This run uses the ASAP7 PDK with modified .lib files. The gates' delay, capacitance and power values were changed, so the results differ from those of the original ASAP7. The other PDK files (.lef, .gds, wire RC) are unchanged.

`config.mk`:
```
export PLATFORM = asap7
export DESIGN_NAME = uart_tx_param
export DESIGN_NICKNAME = d
export VERILOG_FILES = /design/src/rtl/uart_tx_param.sv
export SDC_FILE = /design/constraint.sdc
export NUM_CORES = 1
export LEC_CHECK = 0
export ABC_AREA = 1
export BC_NLDM_LIB_FILES = /design/modified/asap7sc7p5t_AO_RVT_FF_nldm_211120.lib /design/modified/asap7sc7p5t_INVBUF_RVT_FF_nldm_220122.lib /design/modified/asap7sc7p5t_OA_RVT_FF_nldm_211120.lib /design/modified/asap7sc7p5t_SIMPLE_RVT_FF_nldm_211120.lib /design/modified/asap7sc7p5t_SEQ_RVT_FF_nldm_220123.lib
export BUFFER_PORTS_ARGS = -buffer_cell BUFx2_ASAP7_75t_R
export CORE_UTILIZATION = 55
export CORNER = BC
export DETAILED_ROUTE_END_ITERATION = 12
export PLACE_DENSITY_LB_ADDON = 0.15
export SLEW_MARGIN = 20
export SYNTH_ARGS = -nofsm -noshare
export SYNTH_HDL_FRONTEND = slang
export SYNTH_SLANG_ARGS = --single-unit
```
`constraint.sdc`:
```
# times in ps, capacitances in fF
create_clock -name clk -period 330 [get_ports clk]
set_clock_uncertainty 10 [all_clocks]
set_input_delay 49.5 -clock clk [delete_from_list [all_inputs] [get_ports clk]]
set_output_delay 49.5 -clock clk [all_outputs]
set_load 5 [all_outputs]
```
`src/rtl/uart_tx_param.sv`:
```
// uart_tx_param: parametrised UART transmitter with a small input FIFO.
// Ports: clk; nrst (async, active low); data_in/data_valid/data_ready push
// handshake into the FIFO; tx serial line (registered, idles high); busy
// (FIFO non-empty or frame in flight); tx_done one-cycle pulse on the last
// stop-bit clock; fifo_count FIFO occupancy.
// Optional parity bit after the data: define UART_TX_PARITY_EN.
module uart_tx_param #(
  parameter int CLK_HZ     = 12000000,
  parameter int BAUD       = 9600,
  parameter int DATA_W     = 8,
  parameter int STOP_BITS  = 1,
  parameter int FIFO_DEPTH = 4,
  parameter int PARITY_ODD = 0
) (
  input  logic                        clk,
  input  logic                        nrst,
  input  logic [DATA_W-1:0]           data_in,
  input  logic                        data_valid,
  output logic                        data_ready,
  output logic                        tx,
  output logic                        busy,
  output logic                        tx_done,
  output logic [$clog2(FIFO_DEPTH):0] fifo_count
);

  localparam int DIV = CLK_HZ / BAUD;
  localparam int CW  = (DIV > 1) ? $clog2(DIV) : 1;
  localparam int AW  = $clog2(FIFO_DEPTH);

  localparam logic [CW-1:0] BAUD_LAST = CW'(DIV - 1);
  localparam logic [3:0]    DATA_LAST = 4'(DATA_W - 1);
  localparam logic [3:0]    STOP_LAST = 4'(STOP_BITS - 1);
  localparam logic [AW:0]   FULL_CNT  = (AW + 1)'(FIFO_DEPTH);

  localparam logic [2:0] S_IDLE   = 3'd0;
  localparam logic [2:0] S_START  = 3'd1;
  localparam logic [2:0] S_DATA   = 3'd2;
`ifdef UART_TX_PARITY_EN
  localparam logic [2:0] S_PARITY = 3'd3;
  localparam logic       ODD      = 1'(PARITY_ODD);
`endif
  localparam logic [2:0] S_STOP   = 3'd4;

  logic [DATA_W-1:0] mem_q [FIFO_DEPTH];
  logic [AW-1:0]     wr_ptr_q;
  logic [AW-1:0]     rd_ptr_q;
  logic [AW:0]       count_q;
  logic              full;
  logic              empty;
  logic              push;
  logic              pop;
  logic [DATA_W-1:0] head;

  logic [2:0]        state_q, state_d;
  logic [CW-1:0]     baud_q, baud_d;
  logic [3:0]        bit_q, bit_d;
  logic [DATA_W-1:0] shreg_q, shreg_d;
  logic              tx_q, tx_d;
  logic              tick;
`ifdef UART_TX_PARITY_EN
  logic              par_q, par_d;
`endif

  assign full       = (count_q == FULL_CNT);
  assign empty      = (count_q == '0);
  assign push       = data_valid && !full;
  assign head       = mem_q[rd_ptr_q];
  assign data_ready = !full;
  assign fifo_count = count_q;
  assign tx         = tx_q;
  assign busy       = !empty || (state_q != S_IDLE);
  assign tick       = (baud_q == BAUD_LAST);
  assign tx_done    = (state_q == S_STOP) && tick
                   && (bit_q == STOP_LAST);

  // Storage needs no reset: occupancy and pointers define validity.
  always_ff @(posedge clk) begin
    if (push) mem_q[wr_ptr_q] <= data_in;
  end

  always_ff @(posedge clk or negedge nrst) begin
    if (!nrst) begin
      wr_ptr_q <= '0;
      rd_ptr_q <= '0;
      count_q  <= '0;
    end else begin
      if (push) wr_ptr_q <= wr_ptr_q + 1'b1;
      if (pop)  rd_ptr_q <= rd_ptr_q + 1'b1;
      if (push && !pop)      count_q <= count_q + 1'b1;
      else if (pop && !push) count_q <= count_q - 1'b1;
    end
  end

  always_comb begin
    state_d = state_q;
    baud_d  = baud_q;
    bit_d   = bit_q;
    shreg_d = shreg_q;
    tx_d    = tx_q;
    pop     = 1'b0;
`ifdef UART_TX_PARITY_EN
    par_d   = par_q;
`endif
    if (state_q != S_IDLE) baud_d = tick ? '0 : baud_q + 1'b1;
    unique case (state_q)
      S_IDLE: begin
        if (!empty) begin
          pop     = 1'b1;
          shreg_d = head;
`ifdef UART_TX_PARITY_EN
          par_d   = (^head) ^ ODD;
`endif
          tx_d    = 1'b0;
          baud_d  = '0;
          state_d = S_START;
        end
      end
      S_START: begin
        if (tick) begin
          state_d = S_DATA;
          bit_d   = '0;
          tx_d    = shreg_q[0];
        end
      end
      S_DATA: begin
        if (tick) begin
          if (bit_q == DATA_LAST) begin
            bit_d   = '0;
`ifdef UART_TX_PARITY_EN
            state_d = S_PARITY;
            tx_d    = par_q;
`else
            state_d = S_STOP;
            tx_d    = 1'b1;
`endif
          end else begin
            bit_d   = bit_q + 1'b1;
            shreg_d = shreg_q >> 1;
            tx_d    = shreg_q[1];
          end
        end
      end
`ifdef UART_TX_PARITY_EN
      S_PARITY: begin
        if (tick) begin
          state_d = S_STOP;
          bit_d   = '0;
          tx_d    = 1'b1;
        end
      end
`endif
      S_STOP: begin
        if (tick) begin
          if (bit_q != STOP_LAST) begin
            bit_d = bit_q + 1'b1;
          end else if (!empty) begin
            // Chain straight into the next start bit.
            pop     = 1'b1;
            shreg_d = head;
`ifdef UART_TX_PARITY_EN
            par_d   = (^head) ^ ODD;
`endif
            tx_d    = 1'b0;
            state_d = S_START;
          end else begin
            state_d = S_IDLE;
            tx_d    = 1'b1;
          end
        end
      end
      default: begin
        state_d = S_IDLE;
        tx_d    = 1'b1;
      end
    endcase
  end

  always_ff @(posedge clk or negedge nrst) begin
    if (!nrst) begin
      state_q <= S_IDLE;
      baud_q  <= '0;
      bit_q   <= '0;
      shreg_q <= '0;
      tx_q    <= 1'b1;
`ifdef UART_TX_PARITY_EN
      par_q   <= 1'b0;
`endif
    end else begin
      state_q <= state_d;
      baud_q  <= baud_d;
      bit_q   <= bit_d;
      shreg_q <= shreg_d;
      tx_q    <= tx_d;
`ifdef UART_TX_PARITY_EN
      par_q   <= par_d;
`endif
    end
  end

endmodule
```
`asap7_excerpts/config.mk`:
```
# Some lines of asap7/config.mk
# A value set with ?= is a default, which the design's own settings replace.
export DONT_USE_CELLS          = *x1p*_ASAP7* *xp*_ASAP7*
export DONT_USE_CELLS          += SDF* ICG*
export PLACE_DENSITY ?= 0.60
export MIN_ROUTING_LAYER       ?= M2
export MIN_CLK_ROUTING_LAYER   ?= M4
export MAX_ROUTING_LAYER       ?= M7
```
`asap7_excerpts/tech.lef`:
```
# Some lines of asap7/lef/asap7_tech_1x_201209.lef
LAYER M1
  TYPE ROUTING ;
  DIRECTION VERTICAL ;
  PITCH 0.036 ;
  WIDTH 0.018 ;
END M1
LAYER M2
  TYPE ROUTING ;
  DIRECTION HORIZONTAL ;
  WIDTH 0.018 ;
  PITCH 0.045 0.036 ;
END M2
LAYER M3
  TYPE ROUTING ;
  DIRECTION VERTICAL ;
  PITCH 0.036 ;
  WIDTH 0.018 ;
END M3
LAYER M4
  TYPE ROUTING ;
  DIRECTION HORIZONTAL ;
  PITCH 0.048 ;
  WIDTH 0.024 ;
END M4
LAYER M5
  TYPE ROUTING ;
  DIRECTION VERTICAL ;
  PITCH 0.048 ;
  WIDTH 0.024 ;
END M5
LAYER M6
  TYPE ROUTING ;
  DIRECTION HORIZONTAL ;
  PITCH 0.064 ;
  WIDTH 0.032 ;
END M6
LAYER M7
  TYPE ROUTING ;
  DIRECTION VERTICAL ;
  PITCH 0.064 ;
  WIDTH 0.032 ;
  TYPE ROUTING ;
  DIRECTION VERTICAL ;
END M7
# Some lines of asap7/lef/asap7sc7p5t_28_R_1x_220121a.lef
SITE asap7sc7p5t
  CLASS CORE ;
  SIZE 0.054 BY 0.270 ;
END asap7sc7p5t
```
`asap7_excerpts/setRC.tcl`:
```
# Some lines of asap7/setRC.tcl
# kohm/um and fF/um, for estimates until the routed wires are extracted.
set_layer_rc -layer M2 -resistance 4.62311E-02 -capacitance 1.84542E-01
set_layer_rc -layer M3 -resistance 3.63251E-02 -capacitance 1.53955E-01
set_layer_rc -layer M4 -resistance 2.03083E-02 -capacitance 1.89434E-01
set_layer_rc -layer M5 -resistance 1.93005E-02 -capacitance 1.71593E-01
set_layer_rc -layer M6 -resistance 1.18619E-02 -capacitance 1.76146E-01
set_layer_rc -layer M7 -resistance 1.25311E-02 -capacitance 1.47030E-01
set_wire_rc -signal -resistance 3.23151E-02 -capacitance 1.73323E-01
set_wire_rc -clock -resistance 5.13971E-02 -capacitance 1.44549E-01
```
`asap7_excerpts/modified/cells.lib`:
```
/* modified .lib (not the original values) */
/* An excerpt, not the whole library; the values are the modified ones that the flow read. Cells:
   for some kinds of gate, the type with the most instances after synthesis of run 1. Some cells of
   the worst setup path after layout of run 1 are included. Delay tables are given for some arcs of
   that path, cut to the rows and columns near its slews and loads. Further tables are examples,
   with their first few index points only. Units and nominal conditions, the same in each file, are
   given once. Other cells, attributes and tables are omitted. */
/* /design/modified/asap7sc7p5t_AO_RVT_FF_nldm_211120.lib (modified) */
library (asap7sc7p5t_AO_RVT_FF_nldm_211120) {
  delay_model : table_lookup;
  capacitive_load_unit (1,ff);
  leakage_power_unit : "1pW";
  time_unit : "1ps";
  voltage_unit : "1V";
  nom_voltage : 0.77;
  lu_table_template (delay_template_7x7_x1) {
    variable_1 : input_net_transition;
    variable_2 : total_output_net_capacitance;
  }
  power_lut_template (power_template_7x7_x1) {
    variable_1 : input_transition_time;
    variable_2 : total_output_net_capacitance;
  }
  cell (AO21x1_ASAP7_75t_R) {
    area : 0.08748;
    leakage_power () {
      value : 77.9143;
    }
    pin (Y) {
      direction : output;
      function : "(A1 * A2) + (B)";
      timing () {
        related_pin : "A1";
        timing_sense : positive_unate;
        timing_type : combinational;
        cell_rise (delay_template_7x7_x1) {
          index_1 ("5, 10");
          index_2 ("0.72, 1.44");
          values ( \
            "12.5516, 14.8671", \
            "13.4453, 15.7646" \
          );
        }
      }
      internal_power () {
        related_pin : "B";
        when : "(!A1 * !A2)";
        rise_power (power_template_7x7_x1) {
          index_1 ("5, 10");
          index_2 ("0.72, 1.44, 2.88");
          values ( \
            "0.105879, 0.11086, 0.115179", \
            "0.100795, 0.104893, 0.109364" \
          );
        }
      }
    }
    pin (A1) {
      direction : input;
      capacitance : 0.713009;
    }
    pin (A2) {
      direction : input;
      capacitance : 0.729299;
    }
    pin (B) {
      direction : input;
      capacitance : 0.729632;
    }
  }
}
/* /design/modified/asap7sc7p5t_INVBUF_RVT_FF_nldm_220122.lib (modified) */
library (asap7sc7p5t_INVBUF_RVT_FF_nldm_211120) {
  lu_table_template (delay_template_7x7_x1) {
    variable_1 : input_net_transition;
    variable_2 : total_output_net_capacitance;
  }
  cell (BUFx3_ASAP7_75t_R) {
    area : 0.08748;
    leakage_power () {
      value : 76.9744;
    }
    pin (Y) {
      direction : output;
      function : "A";
      timing () {
        related_pin : "A";
        timing_sense : positive_unate;
        timing_type : combinational;
        cell_fall (delay_template_7x7_x1) {
          index_1 ("5, 10, 20");
          index_2 ("1.44, 2.88, 5.76");
          values ( \
            "18.3847, 20.8164, 24.9182", \
            "20.8217, 23.2552, 27.3467", \
            "25.479, 27.9068, 32.006" \
          );
        }
      }
    }
    pin (A) {
      direction : input;
      capacitance : 0.963983;
    }
  }
  cell (INVx1_ASAP7_75t_R) {
    area : 0.04374;
    leakage_power () {
      value : 25.7668;
    }
    pin (Y) {
      direction : output;
      function : "!A";
      timing () {
        related_pin : "A";
        timing_sense : negative_unate;
        timing_type : combinational;
        cell_fall (delay_template_7x7_x1) {
          index_1 ("20, 40, 80");
          index_2 ("0.72, 1.44");
          values ( \
            "9.52499, 13.0051", \
            "11.9693, 16.6614", \
            "14.8558, 21.152" \
          );
        }
      }
    }
    pin (A) {
      direction : input;
      capacitance : 0.834134;
    }
  }
}
/* /design/modified/asap7sc7p5t_OA_RVT_FF_nldm_211120.lib (modified) */
library (asap7sc7p5t_OA_RVT_FF_nldm_211120) {
  lu_table_template (delay_template_7x7_x1) {
    variable_1 : input_net_transition;
    variable_2 : total_output_net_capacitance;
  }
  cell (OA21x2_ASAP7_75t_R) {
    area : 0.10206;
    leakage_power () {
      value : 74.5876;
    }
    pin (Y) {
      direction : output;
      function : "(A1 * B) + (A2 * B)";
      timing () {
        related_pin : "A1";
        timing_sense : positive_unate;
        timing_type : combinational;
        cell_rise (delay_template_7x7_x1) {
          index_1 ("5, 10");
          index_2 ("1.44, 2.88, 5.76");
          values ( \
            "14.6755, 17.05, 21.1172", \
            "16.0468, 18.4218, 22.4859" \
          );
        }
      }
    }
    pin (A1) {
      direction : input;
      capacitance : 0.859516;
    }
    pin (A2) {
      direction : input;
      capacitance : 0.901401;
    }
    pin (B) {
      direction : input;
      capacitance : 0.884486;
    }
  }
}
/* /design/modified/asap7sc7p5t_SIMPLE_RVT_FF_nldm_211120.lib (modified) */
library (asap7sc7p5t_SIMPLE_RVT_FF_nldm_250407) {
  lu_table_template (delay_template_7x7) {
    variable_1 : input_net_transition;
    variable_2 : total_output_net_capacitance;
  }
  power_lut_template (power_template_7x7) {
    variable_1 : input_transition_time;
    variable_2 : total_output_net_capacitance;
  }
  cell (AND2x2_ASAP7_75t_R) {
    area : 0.08748;
    cell_leakage_power : 44.7809;
    leakage_power () {
      value : 44.7809;
    }
    pin (Y) {
      direction : output;
      function : "(A * B)";
      timing () {
        related_pin : "A";
        timing_sense : positive_unate;
        timing_type : combinational;
        cell_rise (delay_template_7x7) {
          index_1 ("5, 10, 20");
          index_2 ("1.44, 2.88");
          values ( \
            "15.9792, 18.7153", \
            "17.0457, 19.7792", \
            "18.9492, 21.6972" \
          );
        }
      }
    }
    pin (A) {
      direction : input;
      capacitance : 0.684288;
    }
    pin (B) {
      direction : input;
      capacitance : 0.698183;
    }
  }
  cell (FAx1_ASAP7_75t_R) {
    area : 0.20412;
    cell_leakage_power : 138.159;
    leakage_power () {
      value : 138.159;
    }
    pin (CON) {
      direction : output;
      function : "(!A * !B) + (!A * !CI) + (!B * !CI)";
      timing () {
        related_pin : "A";
        timing_sense : negative_unate;
        timing_type : combinational;
        cell_rise (delay_template_7x7) {
          index_1 ("5, 10");
          index_2 ("0.72, 1.44");
          values ( \
            "13.9056, 17.6477", \
            "15.2464, 19.0011" \
          );
        }
      }
    }
    pin (SN) {
      direction : output;
      function : "(A * B * !CI) + (A * !B * CI) + (!A * B * CI) + (!A * !B * !CI)";
    }
    pin (A) {
      direction : input;
      capacitance : 2.4315;
    }
    pin (B) {
      direction : input;
      capacitance : 2.66796;
    }
    pin (CI) {
      direction : input;
      capacitance : 1.96504;
    }
  }
  cell (NAND2x1_ASAP7_75t_R) {
    area : 0.08748;
    cell_leakage_power : 69.3717;
    leakage_power () {
      value : 69.3717;
    }
    pin (Y) {
      direction : output;
      function : "(!A) + (!B)";
      timing () {
        related_pin : "A";
        timing_sense : negative_unate;
        timing_type : combinational;
        cell_rise (delay_template_7x7) {
          index_1 ("10, 20, 40");
          index_2 ("2.88, 5.76, 11.52");
          values ( \
            "15.0203, 22.5408, 37.4411", \
            "18.3887, 25.9229, 40.8637", \
            "24.3821, 32.8202, 47.7613" \
          );
        }
      }
      internal_power () {
        related_pin : "B";
        rise_power (power_template_7x7) {
          index_1 ("5, 10");
          index_2 ("0.72, 1.44, 2.88");
          values ( \
            "0.33669, 0.368111, 0.39686", \
            "0.307081, 0.334342, 0.36605" \
          );
        }
      }
    }
    pin (A) {
      direction : input;
      capacitance : 1.32715;
    }
    pin (B) {
      direction : input;
      capacitance : 1.32908;
    }
  }
  cell (NOR2x1_ASAP7_75t_R) {
    area : 0.08748;
    cell_leakage_power : 33.9459;
    leakage_power () {
      value : 33.9459;
    }
    pin (Y) {
      direction : output;
      function : "(!A * !B)";
      timing () {
        related_pin : "A";
        timing_sense : negative_unate;
        timing_type : combinational;
        cell_fall (delay_template_7x7) {
          index_1 ("10, 20, 40");
          index_2 ("1.44, 2.88, 5.76");
          values ( \
            "14.7983, 19.7865, 29.5525", \
            "18.796, 24.3128, 34.1388", \
            "24.2895, 31.4591, 43.1532" \
          );
        }
      }
    }
    pin (A) {
      direction : input;
      capacitance : 1.5579;
    }
    pin (B) {
      direction : input;
      capacitance : 1.57899;
    }
  }
  cell (NOR2x2_ASAP7_75t_R) {
    area : 0.1458;
    pin (Y) {
      direction : output;
      function : "(!A * !B)";
      timing () {
        related_pin : "B";
        timing_sense : negative_unate;
        timing_type : combinational;
        cell_fall (delay_template_7x7) {
          index_1 ("10, 20, 40");
          index_2 ("2.88, 5.76, 11.52");
          values ( \
            "13.2289, 18.305, 28.1448", \
            "16.6363, 22.6754, 32.6578", \
            "21.0961, 28.9914, 41.362" \
          );
        }
      }
    }
    pin (A) {
      direction : input;
      capacitance : 3.01488;
    }
    pin (B) {
      direction : input;
      capacitance : 3.18401;
    }
  }
  cell (OR3x2_ASAP7_75t_R) {
    area : 0.10206;
    cell_leakage_power : 82.2862;
    leakage_power () {
      value : 82.2862;
    }
    pin (Y) {
      direction : output;
      function : "(A) + (B) + (C)";
      timing () {
        related_pin : "A";
        timing_sense : positive_unate;
        timing_type : combinational;
        cell_rise (delay_template_7x7) {
          index_1 ("5, 10, 20");
          index_2 ("1.44, 2.88");
          values ( \
            "12.3811, 14.7704", \
            "14.0244, 16.4112", \
            "16.6546, 19.0753" \
          );
        }
      }
    }
    pin (A) {
      direction : input;
      capacitance : 0.785485;
    }
    pin (B) {
      direction : input;
      capacitance : 0.735761;
    }
    pin (C) {
      direction : input;
      capacitance : 0.77209;
    }
  }
  cell (TIEHIx1_ASAP7_75t_R) {
    area : 0.04374;
    cell_leakage_power : 0.570798;
    leakage_power () {
      value : 0.570798;
    }
    pin (H) {
      direction : output;
      function : "1";
    }
  }
  cell (XOR2x2_ASAP7_75t_R) {
    area : 0.16038;
    cell_leakage_power : 74.1284;
    leakage_power () {
      value : 74.1284;
    }
    pin (Y) {
      direction : output;
      function : "(A * !B) + (!A * B)";
      timing () {
        related_pin : "A";
        timing_sense : non_unate;
        timing_type : combinational;
        cell_rise (delay_template_7x7) {
          index_1 ("5, 10, 20");
          index_2 ("1.44, 2.88");
          values ( \
            "23.9403, 26.6197", \
            "25.461, 28.1447", \
            "28.1058, 30.7917" \
          );
        }
      }
    }
    pin (A) {
      direction : input;
      capacitance : 1.29457;
    }
    pin (B) {
      direction : input;
      capacitance : 1.40626;
    }
  }
}
/* /design/modified/asap7sc7p5t_SEQ_RVT_FF_nldm_220123.lib (modified) */
library (asap7sc7p5t_SEQ_RVT_FF_nldm_220123) {
  lu_table_template (delay_template_7x7) {
    variable_1 : input_net_transition;
    variable_2 : total_output_net_capacitance;
  }
  power_lut_template (passive_power_template_7x1) {
    variable_1 : input_transition_time;
  }
  cell (DFFASRHQNx1_ASAP7_75t_R) {
    area : 0.37908;
    leakage_power () {
      value : 156.35;
    }
    pin (QN) {
      direction : output;
      function : "IQN";
      timing () {
        related_pin : "CLK";
        timing_sense : non_unate;
        timing_type : rising_edge;
        cell_rise (delay_template_7x7) {
          index_1 ("40, 80");
          index_2 ("0.72, 1.44, 2.88");
          values ( \
            "47.8137, 51.5541, 57.7376", \
            "53.2544, 57.0132, 63.1929" \
          );
        }
      }
    }
    pin (CLK) {
      direction : input;
      capacitance : 0.578625;
      internal_power () {
        when : "(!D * !RESETN * !SETN * !QN)";
        rise_power (passive_power_template_7x1) {
          index_1 ("5, 10");
          values ( \
            "0.371295, 0.365923" \
          );
        }
      }
    }
    pin (D) {
      direction : input;
      capacitance : 0.716943;
    }
    pin (RESETN) {
      direction : input;
      capacitance : 0.923345;
    }
    pin (SETN) {
      direction : input;
      capacitance : 1.33913;
    }
    ff (IQN,IQNN) {
      clear : "!SETN";
      clocked_on : "CLK";
      next_state : "!D";
      preset : "!RESETN";
    }
  }
}
```
The following results are with the modified .lib, not the original.
# [Yosys cells after proc, flatten, opt, wreduce, memory -nomap -nowiden]
# Memories as Yosys holds them, arrays and structs flattened.
# Cells that the tools add are included.
[word_totals] reg_bits=34 latch_bits=0 mem_bits_rw=32 rom_bits=0 inputBits=11 output_inout_bits=7 mem_count=1
[memory_table] memory="mem_q" depth=4 word_bits=8 read_ports=1 rd_ports_with_merged_regs=0 write_ports=1 line_no="44" text="logic [DATA_W-1:0] mem_q [FIFO_DEPTH];"
[classes] n_addsub=6 multipliers=0 div_mod_pow=0 n_lt_le_gt_ge=0 n_eq_ne=14 shift=0 n_mux=40 bitwise=0 n_reduce_logical=22
[ops] op="11-bit 2-to-1 mux" n=4
[ops] op="8-bit 2-to-1 mux" n=5
[ops] op="3-bit 2-to-1 mux" n=8
[ops] op="8-bit one-hot mux with 3 select lines" n=1
[ops] op="4-bit 2-to-1 mux" n=5
[ops] op="5-bit AND reduction" n=3
[ops] op="2-bit inequality test (second input constant)" n=7
[ops] op="1-bit 2-to-1 mux" n=13
[ops] op="3-bit one-hot mux with 4 select lines" n=1
[ops] op="4-bit one-hot mux with 3 select lines" n=1
[ops] op="11-bit by 1-bit adder with 11-bit output (second input constant)" n=1
[ops] op="11-bit == test (second input constant)" n=1
[ops] op="3-bit nonzero test" n=3
[ops] op="3-bit == test (second input constant)" n=2
[ops] op="3-bit zero test" n=2
[ops] op="6-bit AND reduction" n=1
[ops] op="1-bit logical AND" n=5
[ops] op="2-bit by 1-bit adder with 2-bit output (second input constant)" n=2
[ops] op="4-bit by 1-bit adder with 4-bit output (second input constant)" n=1
[ops] op="4-bit by 3-bit == test with 1-bit output (second input constant)" n=1
[ops] op="1-bit zero test" n=4
[ops] op="4-bit zero test" n=1
[ops] op="1-bit one-hot mux with 4 select lines" n=1
[ops] op="4-bit nonzero test" n=1
[ops] op="8 further kinds" n=8

# [Depth between registers and ports, before layout]
# Gate-level depths: netlist of run 1.
[logic_depth] word_depth=8 depth_mapped=12 mapped_depth_nobuf=12

# [Worst setup path after synthesis of run 1]
# Ideal clock, no wire load.
[synth_path] path_type="reg2reg" from="register state_q[1]" to="register count_q[2], in the netlist fifo_count[2]" arrival_time_ps=287.3 required_ps=304.4 slack_ps=17.1 path_stages_with_launch=13 n_path_buf=0 cell_sequence="DFFASRHQNx1 AND2x4 NAND2x2 NOR2x2 INVx2 OAI21x1 NAND2x1 AND2x2 FAx1 INVx1 OAI21x1 NAND2x1 XOR2x2"
[synth_between] elab_chain_len=5 elab_cells_between_ends=8 cone_classes="eq/ne (1); mux (2); reduce/logical (5)"
[synth_rtl] item="start, declared" line_no="54" text="logic [2:0] state_q, state_d;"
[synth_rtl] item="start signal, assigned" line_no="189" text="state_q <= state_d;"
[synth_rtl] item="3-bit == test or 3-bit zero test (tied branches)" line_no="105" text="unique case (state_q)"
[synth_rtl] item="1-bit one-hot mux with 2 select lines *" line_no="105"
[synth_rtl] item="1-bit zero test" line_no="89" text="if (push && !pop) count_q <= count_q + 1'b1;"
[synth_rtl] item="1-bit logical AND" line_no="89"
[synth_rtl] item="3-bit 2-to-1 mux or 2-bit nonzero test (tied branches)"
[synth_rtl] item="end signal, assigned" line_no="89"
[synth_rtl] item="end signal, assigned" line_no="90" text="else if (pop && !push) count_q <= count_q - 1'b1;"
[synth_rtl] item="end, declared" line_no="47" text="logic [AW:0] count_q;"
# Mark *: on every way between the ends. The rest lies on a longest branch, timed or not.
# A chain may end at the register's enable or synchronous reset.

# [Worst setup path in the final report of run 1]
[layout_path] from="register baud_q[7]" to="output port tx_done"
[layout_between] elab_chain_len=3
[layout_rtl] item="start, declared" line_no="55" text="logic [CW-1:0] baud_q, baud_d;"
[layout_rtl] item="start signal, assigned" line_no="190" text="baud_q <= baud_d;"
[layout_rtl] item="11-bit == test" line_no="72" text="assign tick = (baud_q == BAUD_LAST);"
[layout_rtl] item="1-bit logical AND" line_no="73" text="assign tx_done = (state_q == S_STOP) && tick"
[layout_rtl] item="1-bit logical AND" line_no="74" text="&& (bit_q == STOP_LAST);"
[layout_rtl] item="end, declared" line_no="22" text="output logic tx_done,"
# Every way passes these cells.

# [Cells and area after synthesis of run 1, for the excerpt's cell types]
[synth_cells_by_type] cell_type="NAND2x1" n=56 total_area_um2=4.899
[synth_cells_by_type] cell_type="AO21x1" n=55 total_area_um2=4.811
[synth_cells_by_type] cell_type="OA21x2" n=44 total_area_um2=4.491
[synth_cells_by_type] cell_type="DFFASRHQNx1" n=34 total_area_um2=12.889
[synth_cells_by_type] cell_type="INVx1" n=33 total_area_um2=1.443
[synth_cells_by_type] cell_type="AND2x2" n=27 total_area_um2=2.362
[synth_cells_by_type] cell_type="XOR2x2" n=9 total_area_um2=1.443
[synth_cells_by_type] cell_type="NOR2x1" n=9 total_area_um2=0.787
[synth_cells_by_type] cell_type="BUFx3" n=5 total_area_um2=0.437
[synth_cells_by_type] cell_type="FAx1" n=1 total_area_um2=0.204
[synth_cells_by_type] cell_type="NOR2x2" n=1 total_area_um2=0.146
[synth_cells_by_type] cell_type="OR3x2" n=1 total_area_um2=0.102
[synth_cells_by_type] cell_type="TIEHIx1" n=1 total_area_um2=0.044
[synth_cells_by_type] cell_type="other types (22)" n=109 total_area_um2=17.846
[synth_cells_by_type] cell_type="total" n=385 total_area_um2=51.905

# [Slew, load and delay along the final worst setup path of run 1]
# Extracted parasitics: loads include the wires, and delays are computed at the effective capacitance, not at the whole load.
[layout_launch] path_type="reg2out" launch_clock_arrival_ps=80.3
[layout_arcs] cell_type="DFFASRHQNx1" pins="CLK->QN" edges="rise->rise" input_wire_delay_ps=0.0 in_slew_ps=44.9 fanout=2 load_fF=2.81 cell_delay_ps=57.9 t_out_ps=138.3
[layout_arcs] cell_type="NOR2x1" pins="A->Y" edges="rise->fall" input_wire_delay_ps=0.4 in_slew_ps=28.9 fanout=2 load_fF=2.81 cell_delay_ps=27.1 t_out_ps=165.7
[layout_arcs] cell_type="NAND2x1" pins="A->Y" edges="fall->rise" input_wire_delay_ps=0.2 in_slew_ps=32.2 fanout=1 load_fF=3.31 cell_delay_ps=23.1 t_out_ps=189.0
[layout_arcs] cell_type="NOR2x2" pins="B->Y" edges="rise->fall" input_wire_delay_ps=0.4 in_slew_ps=28.8 fanout=2 load_fF=3.16 cell_delay_ps=19.1 t_out_ps=208.5
[layout_arcs] cell_type="NAND3x1" pins="A->Y" edges="fall->rise" input_wire_delay_ps=0.5 in_slew_ps=22.7 fanout=2 load_fF=2.48 cell_delay_ps=17.3 t_out_ps=226.2
[layout_arcs] cell_type="INVx1" pins="A->Y" edges="rise->fall" input_wire_delay_ps=0.2 in_slew_ps=25.4 fanout=1 load_fF=1.01 cell_delay_ps=11.7 t_out_ps=238.1
[layout_arcs] cell_type="BUFx3" pins="A->Y" edges="fall->fall" input_wire_delay_ps=0.0 in_slew_ps=14.0 fanout=1 load_fF=5.16 cell_delay_ps=28.1 t_out_ps=266.3
[layout_capture] arrival_time_ps=266.7 required_ps=270.5 slack_ps=3.8

The following results are with the modified .lib, not the original.
==> results.cfg, run 1 <==
[detailed_routing]
route.antenna.remaining_nets = 0
wl_per_cell_um = 1.591
drc = 0
drt-m2-wl_um = 366
routed_via_density = 6.394
wirelength_um = 872
drt_iter0_markers = 66
via_count = 3504
wl_m4_um = 50
dr_wl_m3_um = 433
drt_pass1_iterations = 3

[setup_path]
crit_start = baud_q[7]
r2r-end = fifo_count[2]
arrival_ps = 267
endpoint_kind = primary output
crit_end = tx_done
path_class = register to primary output
reg2reg_setup_slack_ps = 5
critPathLaunchType = register
reg2reg_from = bit_q[3]
r2r_cells = 13
path_max_fanout = 2
cp.required_ps = 271

[power]
p_switching_mw = 0.4230
seqPwrFrac_pct = 44.5
clkPwrFrac_pct = 17.8
pwr-share-comb_pct = 37.6
internal_power_mw = 0.7470
total_power_mw = 1.170
vdd.ir_drop.worst_mv = 4.966
p_leak_nw = 27.62
powerDensity_nw_per_um2 = 19400
sw_frac_of_total_pct = 36.15

[sta]
rsz0062_at_grt = yes
hold_viol_final = 0
fin_crit_ps = 326.2
finalCritPeriodShare_pct = 98.86
drv_slew = 0
fin_hold_ws_ps = 12.31
worst_slew_pin_slew_ps = 193.3
clock.fmax_ghz = 3.065
postLayoutSetupSlackWorst_ps = 3.761
finalSetupViolCount = 0
relSlewSlack_pct = 39.60

[finish]
drive_gt1_share_pct = 37.24
final_cell_mix = AO21x1 (55), NAND2x1 (54), BUFx2 (45)
num_antenna_cells = 0
finalInstanceArea_um2 = 60.32
final_common_cell = AO21x1
seq_area_um2 = 22.22
areaGrowthSynthToFinish_pct = 16.21
nets = 485
n_fill_cell = 523
multi_input_area_um2 = 26.96

[synthesis]
seq_area_frac_synth_pct = 42.81
ys_seq_elements = 66
ys_warn_count = 1
synth_cell_types = 35
synth_area_per_cell_um2 = 0.1348
syn_area_um2 = 51.91
ys_async_sr_fraction_pct = 51.52
synth_cells = 385
synth_flop_cell = DFFASRHQNx1

[global_routing]
first_global_vias = 3237
grt_usage_pct = 8.144
grt_overflow_total = 0
grt_pass1_wl_um = 1456
grt_max_degree = 35

[die]
initial_core_util_pct = 56.82
io_pins = 18
core.rowCount = 35
die_area_um2 = 137.2
die_y_um = 11.71
core_area_um2 = 91.34
die_w_um = 11.71

[placed_design]
hpwl_um = 597.9
gp_congestion = 0.5463
place_worst_setup_slack_ps = 14.65
dpl_cell_area_um2 = 56.16
io_buffers = 17

[cts]
cts_root_buf = BUFx2
tritoncts = done
cts_buffers = 9
cts_buffer_depth = 2
clkTransAtPathRegs_ps = 45
clk_latency_ps = 81
cts.sinks = 66
h-tree-depth = 3

[outcome]
outcome = completed

[hold_path]
hold_class = primary input to async pin

[flow_run]
cap_viol_max_count = 0
==> how the worst min path moves through the flow <==
stage | from | depth (start not counted) | end
5_1_grt | nrst | 2 | wr_ptr_q[0]
3_3_place_gp | bit_q[2] | 1 | bit_q[2]
3_5_place_dp | bit_q[2] | 1 | bit_q[2]
4_1_cts | data_in[1] | 3 | mem_q[0][1]
6_report | nrst | 2 | wr_ptr_q[0]
2_1_floorplan | nrst | 0 | tx
==> state kept, by name, indices dropped and copies added (netlist names) <==
name and count:
mem_q 32, baud_q 11, shreg_q 8, bit_q 4, fifo_count 3, state_q 3, rd_ptr_q 2, wr_ptr_q 2
tx 1
==> logic make-up after synthesis <==
family	synth area share, %
flip-flops	42.81
other	0.08427
buffers and inverters	5.506
AO/OA/AOI/OAI	26.21
XOR/XNOR	2.781
adder cells (fa/ha/maj)	0.3933
AND/OR/NAND/NOR	22.22
==> metrics by stage <==
step,utilization [%],instances,TNS (ps)
detailed placement,61.48,500,0
global placement,61.48,500,0
finish,66.03,548,0
global route,66.03,548,-16.71
floorplan,-,418,0
CTS,64.96,538,-11.12
==> Yosys cell counts (2+ instances only) <==
cell type     n  area [µm²]
AND2x2       27       2.362
AND2x4        2      0.2916
NAND3x1       3      0.4811
NAND2x1      56       4.899
AOI21x1       6      0.6998
AO32x1        6      0.6998
INVx1        33       1.443
INVx2         6      0.3499
XOR2x2        9       1.443
AOI22x1       2      0.2916
AO21x1       55       4.811
AND3x1       16       1.400
BUFx3         5      0.4374
DFFASRHQNx1  34       12.89
BUFx2         4      0.2916
OAI21x1      14       1.633
NOR2x1        9      0.7873
OA21x2       44       4.491
OA211x2       2      0.2333
NAND2x2       6      0.8748
DFFHQNx1     32       9.331
==> worst max-delay path, cell delays in order (launching register included) <==
cell         delay [ps]
DFFASRHQNx1          58
NOR2x1               27
NAND2x1              23
NOR2x2               19
NAND3x1              17
INVx1                12
BUFx3                28
==> layout make-up <==
| cell class | instances | area share [%] |
|---|---|---|
| multi-input cells | 267 | 44.69 |
| flip-flops and latches | 66 | 36.84 |
| clock buffers | 11 | 1.716 |
| well taps | 70 | 3.384 |
| tie cells | 34 | 2.466 |
| repair buffers | 55 | 7.107 |
| inverters | 40 | 3.118 |
| clock inverters | 5 | 0.6768 |
==> power by group through the flow <==
stage	logic [mW]	clock network (mW)	registers [mW]
after floorplan	0.386	0	0.532
after detailed placement	0.426	0	0.534
after CTS	0.439	0.211	0.522
after global placement	0.424	0	0.533
after global routing	0.457	0.223	0.528
final	0.440	0.209	0.521
==> repair_timing <==
item / in CTS / in global routing
pin swaps: 0 / 4
hold endpoints to repair: 48 / 5
hold buffers: 19 / 2
setup buffers: 4 / 8
setup endpoints to repair: 2 / 2
gates resized for setup: 3 / 3
==> layer usage <==
layer | part of all wire [%] | global-route usage (%)
M2 | 42 | 19.10
M3 | 50 | 16.15
M4 | 5.7 | 1.793
M5 | 2.5 | 2.769
M6 | 0 | 0
M7 | 0 | 0
(Power assumes the default switching activity.)
==> inputs of run 2 (changes only) <==
- REMOVE_ABC_BUFFERS: unset -> 1
The following results are with the modified .lib, not the original.
==> run 2 against run 1 <==
The run now ends with hold timing unresolved. Clock-buffer cell count is 4 higher. First-iteration DRC count is 38% lower. Largest cell class unchanged. Cell area is 1.4% lower.
==> results.cfg, run 2 (synthesis results as in run 1) <==
[outcome]
outcome = finished, violations left
violations = hold timing

[global_routing]
grt_overflow_total = 0
grt_pass1_wl_um = 1468
first_global_vias = 3286
grt_usage_pct = 8.124
grt_max_degree = 35

[sta]
drv_slew = 0
rsz0062_at_grt = yes
relSlewSlack_pct = 40.31
finalSetupViolCount = 0
fin_crit_ps = 328.8
fin_hold_ws_ps = -3.804
hold_viol_final = 5
finalCritPeriodShare_pct = 99.63
worst_slew_pin_slew_ps = 191.0
tns_ps = 0
clock.fmax_ghz = 3.042
postLayoutSetupSlackWorst_ps = 1.217

[detailed_routing]
drt_iter0_markers = 41
drc = 0
wirelength_um = 882
drt_pass1_iterations = 2
route.antenna.remaining_nets = 0
routed_via_density = 6.530
wl_per_cell_um = 1.639
via_count = 3513

[finish]
final_cell_mix = NAND2x1 (56), AO21x1 (55), OA21x2 (44)
areaGrowthSynthToFinish_pct = 14.55
final_common_cell = NAND2x1
reg_top3 = mem_q (32), baud_q (11), shreg_q (8)
utilization_pct = 65.09
stdcell_count = 538
nets = 475
regMostFlops = mem_q
drive_gt1_share_pct = 35.26
num_antenna_cells = 0
largest_register_ffs = 32
finalInstanceArea_um2 = 59.46

[setup_path]
r2r-end = fifo_count[2]
critPathTopFamily = simple AND/OR/NAND/NOR gates
path_max_fanout = 2
reg2reg_from = baud_q[0]
cp.buffers_inverters = 2
path_cells = NOR2x1, NAND2x1, NOR2x2, NAND3x1, INVx1, BUFx3
endpoint_kind = primary output
critPathLaunchType = register
crit_slowest_cell = DFFASRHQNx1
critPathMaxStageDelay_ps = 57
reg2reg_setup_slack_ps = 12
cp.required_ps = 271
r2r_cells = 12
path_class = register to primary output
arrival_ps = 269

[die]
die_w_um = 11.71
core_area_um2 = 91.34
core.rowCount = 35
die_y_um = 11.71
io_pins = 18
die_area_um2 = 137.2
initial_core_util_pct = 56.82

[power]
pwr-share-comb_pct = 37.4
clkPwrFrac_pct = 18.0
p_leak_nw = 26.98
vdd.ir_drop.worst_mv = 5.129
internal_power_mw = 0.7601
powerDensity_nw_per_um2 = 19670
sw_frac_of_total_pct = 34.99
total_power_mw = 1.169
p_switching_mw = 0.4091
seqPwrFrac_pct = 44.6

[cts]
cts.sinks = 66
tritoncts = done
h-tree-depth = 3
cts_root_buf = BUFx2
cts_buffers = 9
cts_buffer_depth = 2
clkTransAtPathRegs_ps = 42
clk_latency_ps = 79

[placed_design]
io_buffers = 17
dpl_cell_area_um2 = 56.25
hpwl_um = 620.6
gp_congestion = 0.5140
place_inst = 501
place_worst_setup_slack_ps = 20.25

[flow_run]
cap_viol_max_count = 0

[hold_path]
hold_class = primary input to async pin
## run 2: how the worst max path moves through the flow
stage | depth (start not counted) | slack (ps) | end | from
floorplan | 12 | 17 | fifo_count[2] | state_q[1]
global placement | 12 | 26 | fifo_count[2] | state_q[2]
detailed placement | 12 | 20 | fifo_count[2] | state_q[2]
CTS | 6 | -0.3 | tx_done | baud_q[0]
global route | 6 | -12 | tx_done | baud_q[0]
finish | 6 | 1 | tx_done | baud_q[6]
## run 2: cell type report
cell class	instances	area, µm²
well taps	70	2.041
clock inverters	1	0.07290
repair buffers	45	3.499
flip-flops and latches	66	22.22
tie cells	34	1.487
clock buffers	15	1.429
fillers	503	31.89
inverters	40	1.866
multi-input cells	267	26.84
## run 2: worst reg2reg max path: stages, from the launching register on
cell and delay (ps):
DFFASRHQNx1 68, INVx1 27, AND2x2 26, AND2x2 18, NAND3x1 17, OAI21x1 11, NAND2x1 12, AND2x2 20
FAx1 22, INVx1 22, OAI21x1 12, NAND2x1 12, XOR2x2 25
## run 2: power groups by stage
stage	combinational [mW]	sequential [mW]	clock [mW]
detailed placement	0.428	0.534	0
CTS	0.437	0.521	0.212
floorplan	0.379	0.532	0
finish	0.438	0.521	0.210
global route	0.454	0.527	0.221
global placement	0.425	0.534	0
## run 2: layer usage
metal | wire, µm | GRT usage, %
M7 | 0 | 0
M6 | 0 | 0
M5 | 18 | 2.161
M4 | 55 | 1.822
M3 | 461 | 17.37
M2 | 347 | 18.01
## run 2: timing repair
item / CTS / global route
pin swaps: 4 / 0
hold buffers: 8 / 7
hold endpoints to repair: 32 / 18
setup endpoints to repair: 2 / 2
resized for setup: 2 / 1
setup buffers: 7 / 0
==> inputs of run 3 (changes only) <==
- CORE_UTILIZATION: 55 -> 61
The following results are with the modified .lib, not the original.
==> run 3 against run 2 <==
The run still ends with hold timing unresolved. Utilization is 7.7 points higher. Sequential share of layout area is 0.055 points lower. Cell area is 0.15% higher. Largest power group unchanged. Largest cell class unchanged. Clock-buffer cell count is 1 lower. Critical path depth stayed put. Critical endpoint unchanged.
==> results.cfg, run 3 (synthesis results as in run 1) <==
[outcome]
outcome = finished, violations left
violations = hold timing

[sta]
fin_crit_ps = 324.6
finalSetupViolCount = 0
rsz0062_at_grt = yes
fin_hold_ws_ps = -3.040
hold_viol_final = 2
finalCritPeriodShare_pct = 98.37
drv_slew = 0
worst_slew_pin_slew_ps = 193.4
relSlewSlack_pct = 39.58
clock.fmax_ghz = 3.080

[setup_path]
r2r_cells = 12
reg2reg_setup_slack_ps = 13
path_cells = AND2x4, NAND2x2, NOR2x2, NAND3x1, INVx1, BUFx3
critPathLaunchType = register
r2r-end = fifo_count[2]
path_max_fanout = 7
critPathMaxStageDelay_ps = 59
arrival_ps = 265
endpoint_kind = primary output
crit_slowest_cell = DFFASRHQNx1
crit_start = state_q[0]
path_class = register to primary output
cp.required_ps = 271
reg2reg_from = baud_q[0]

[die]
die_area_um2 = 126.0
io_pins = 18
die_w_um = 11.22
core.rowCount = 33
die_y_um = 11.22
initial_core_util_pct = 63.46
core_area_um2 = 81.79

[power]
pwr-share-comb_pct = 38.0
clkPwrFrac_pct = 16.9
p_switching_mw = 0.4108
sw_frac_of_total_pct = 35.53
powerDensity_nw_per_um2 = 19410
total_power_mw = 1.156
p_leak_nw = 27.27
seqPwrFrac_pct = 45.2
vdd.ir_drop.worst_mv = 5.589
internal_power_mw = 0.7452

[hold_path]
hold_class = primary input to async pin

[detailed_routing]
wl_per_cell_um = 1.642
via_count = 3519
drc = 0
drt-m2-wl_um = 327
drt_iter0_markers = 80
wirelength_um = 882
drt_pass1_iterations = 4
route.antenna.remaining_nets = 0
routed_via_density = 6.553
dr_wl_m3_um = 472
wl_m4_um = 62

[global_routing]
grt_overflow_total = 0
grt_max_degree = 35
grt_pass1_wl_um = 1487
first_global_vias = 3312
grt_usage_pct = 9.124

[finish]
num_antenna_cells = 0
nets = 478
areaGrowthSynthToFinish_pct = 14.72
drive_gt1_share_pct = 35.88
final_cell_mix = NAND2x1 (55), AO21x1 (55), OA21x2 (44)
finalInstanceArea_um2 = 59.54
utilization_pct = 72.80
n_fill_cell = 424
largest_register_ffs = 32
stdcell_count = 537
regMostFlops = mem_q
reg_top3 = mem_q (32), baud_q (11), shreg_q (8)

[cts]
tritoncts = done
cts_buffer_depth = 2
clkTransAtPathRegs_ps = 41
clk_latency_ps = 80
cts_root_buf = BUFx2
cts.sinks = 66
cts_buffers = 9
h-tree-depth = 3

[placed_design]
place_inst = 497
gp_congestion = 0.5489
hpwl_um = 627.8
io_buffers = 17
dpl_cell_area_um2 = 56.13

[flow_run]
cap_viol_max_count = 0
==> run 3: worst max-delay path by stage <==
stage	slack (ps)	depth (start not counted)	endpoint
2_1_floorplan	17	12	fifo_count[2]
3_3_place_gp	25	12	fifo_count[2]
3_5_place_dp	19	12	fifo_count[2]
4_1_cts	-3	6	tx_done
5_1_grt	-7	6	tx_done
6_report	5	6	tx_done
==> run 3: area by class of cell <==
| cell class | count | area, µm² | share of cell area, % |
|---|---|---|---|
| clock buffer | 14 | 1.225 | 2.057 |
| clock inverter | 2 | 0.1458 | 0.2449 |
| inverter | 40 | 1.866 | 3.134 |
| multi-input combinational | 267 | 26.90 | 45.18 |
| sequential | 66 | 22.22 | 37.32 |
| tap | 66 | 1.925 | 3.232 |
| tie | 34 | 1.487 | 2.498 |
| timing repair buffer | 48 | 3.776 | 6.342 |
==> run 3: timing repair <==
| action | CTS | global route |
|---|---|---|
| hold buffers | 8 | 6 |
| pin swaps | 3 | 2 |
| setup buffers | 7 | 4 |
| endpoints found under the setup margin | 2 | 3 |
| hold endpoints to repair | 32 | 16 |
| resized for setup | 4 | 0 |
==> run 3: metal layers <==
metal	part of all wire, %	vias to the layer above	GRT usage (%)
M7	0	-	0
M6	0	0	0
M5	2.2	0	2.815
M4	7.0	23	1.904
M3	54	152	19.71
M2	37	1936	19.78
M1	-	1408	-
==> run 3: through the flow <==
stage	worst slack [ps]	setup TNS [ps]
after floorplan	17.07	0
after global placement	25.26	0
after detailed placement	19.37	0
after CTS	-2.788	-2.788
after global routing	-6.990	-6.990
final	5.364	0
==> run 3: power groups by stage <==
| stage | clock [mW] | sequential [mW] | combinational, mW |
|---|---|---|---|
| finish | 0.195 | 0.522 | 0.439 |
| global route | 0.205 | 0.528 | 0.456 |
| CTS | 0.196 | 0.524 | 0.434 |
| detailed placement | 0 | 0.534 | 0.429 |
| global placement | 0 | 0.534 | 0.425 |
| floorplan | 0 | 0.532 | 0.379 |
==> run 3: worst max-delay path, delay by kind of cell (launching register included) <==
| family | cells | cell delay (ps) |
|---|---|---|
| DFF | 1 | 59 |
| and+or+nand+nor | 4 | 88 |
| buffers and inverters | 2 | 40 |
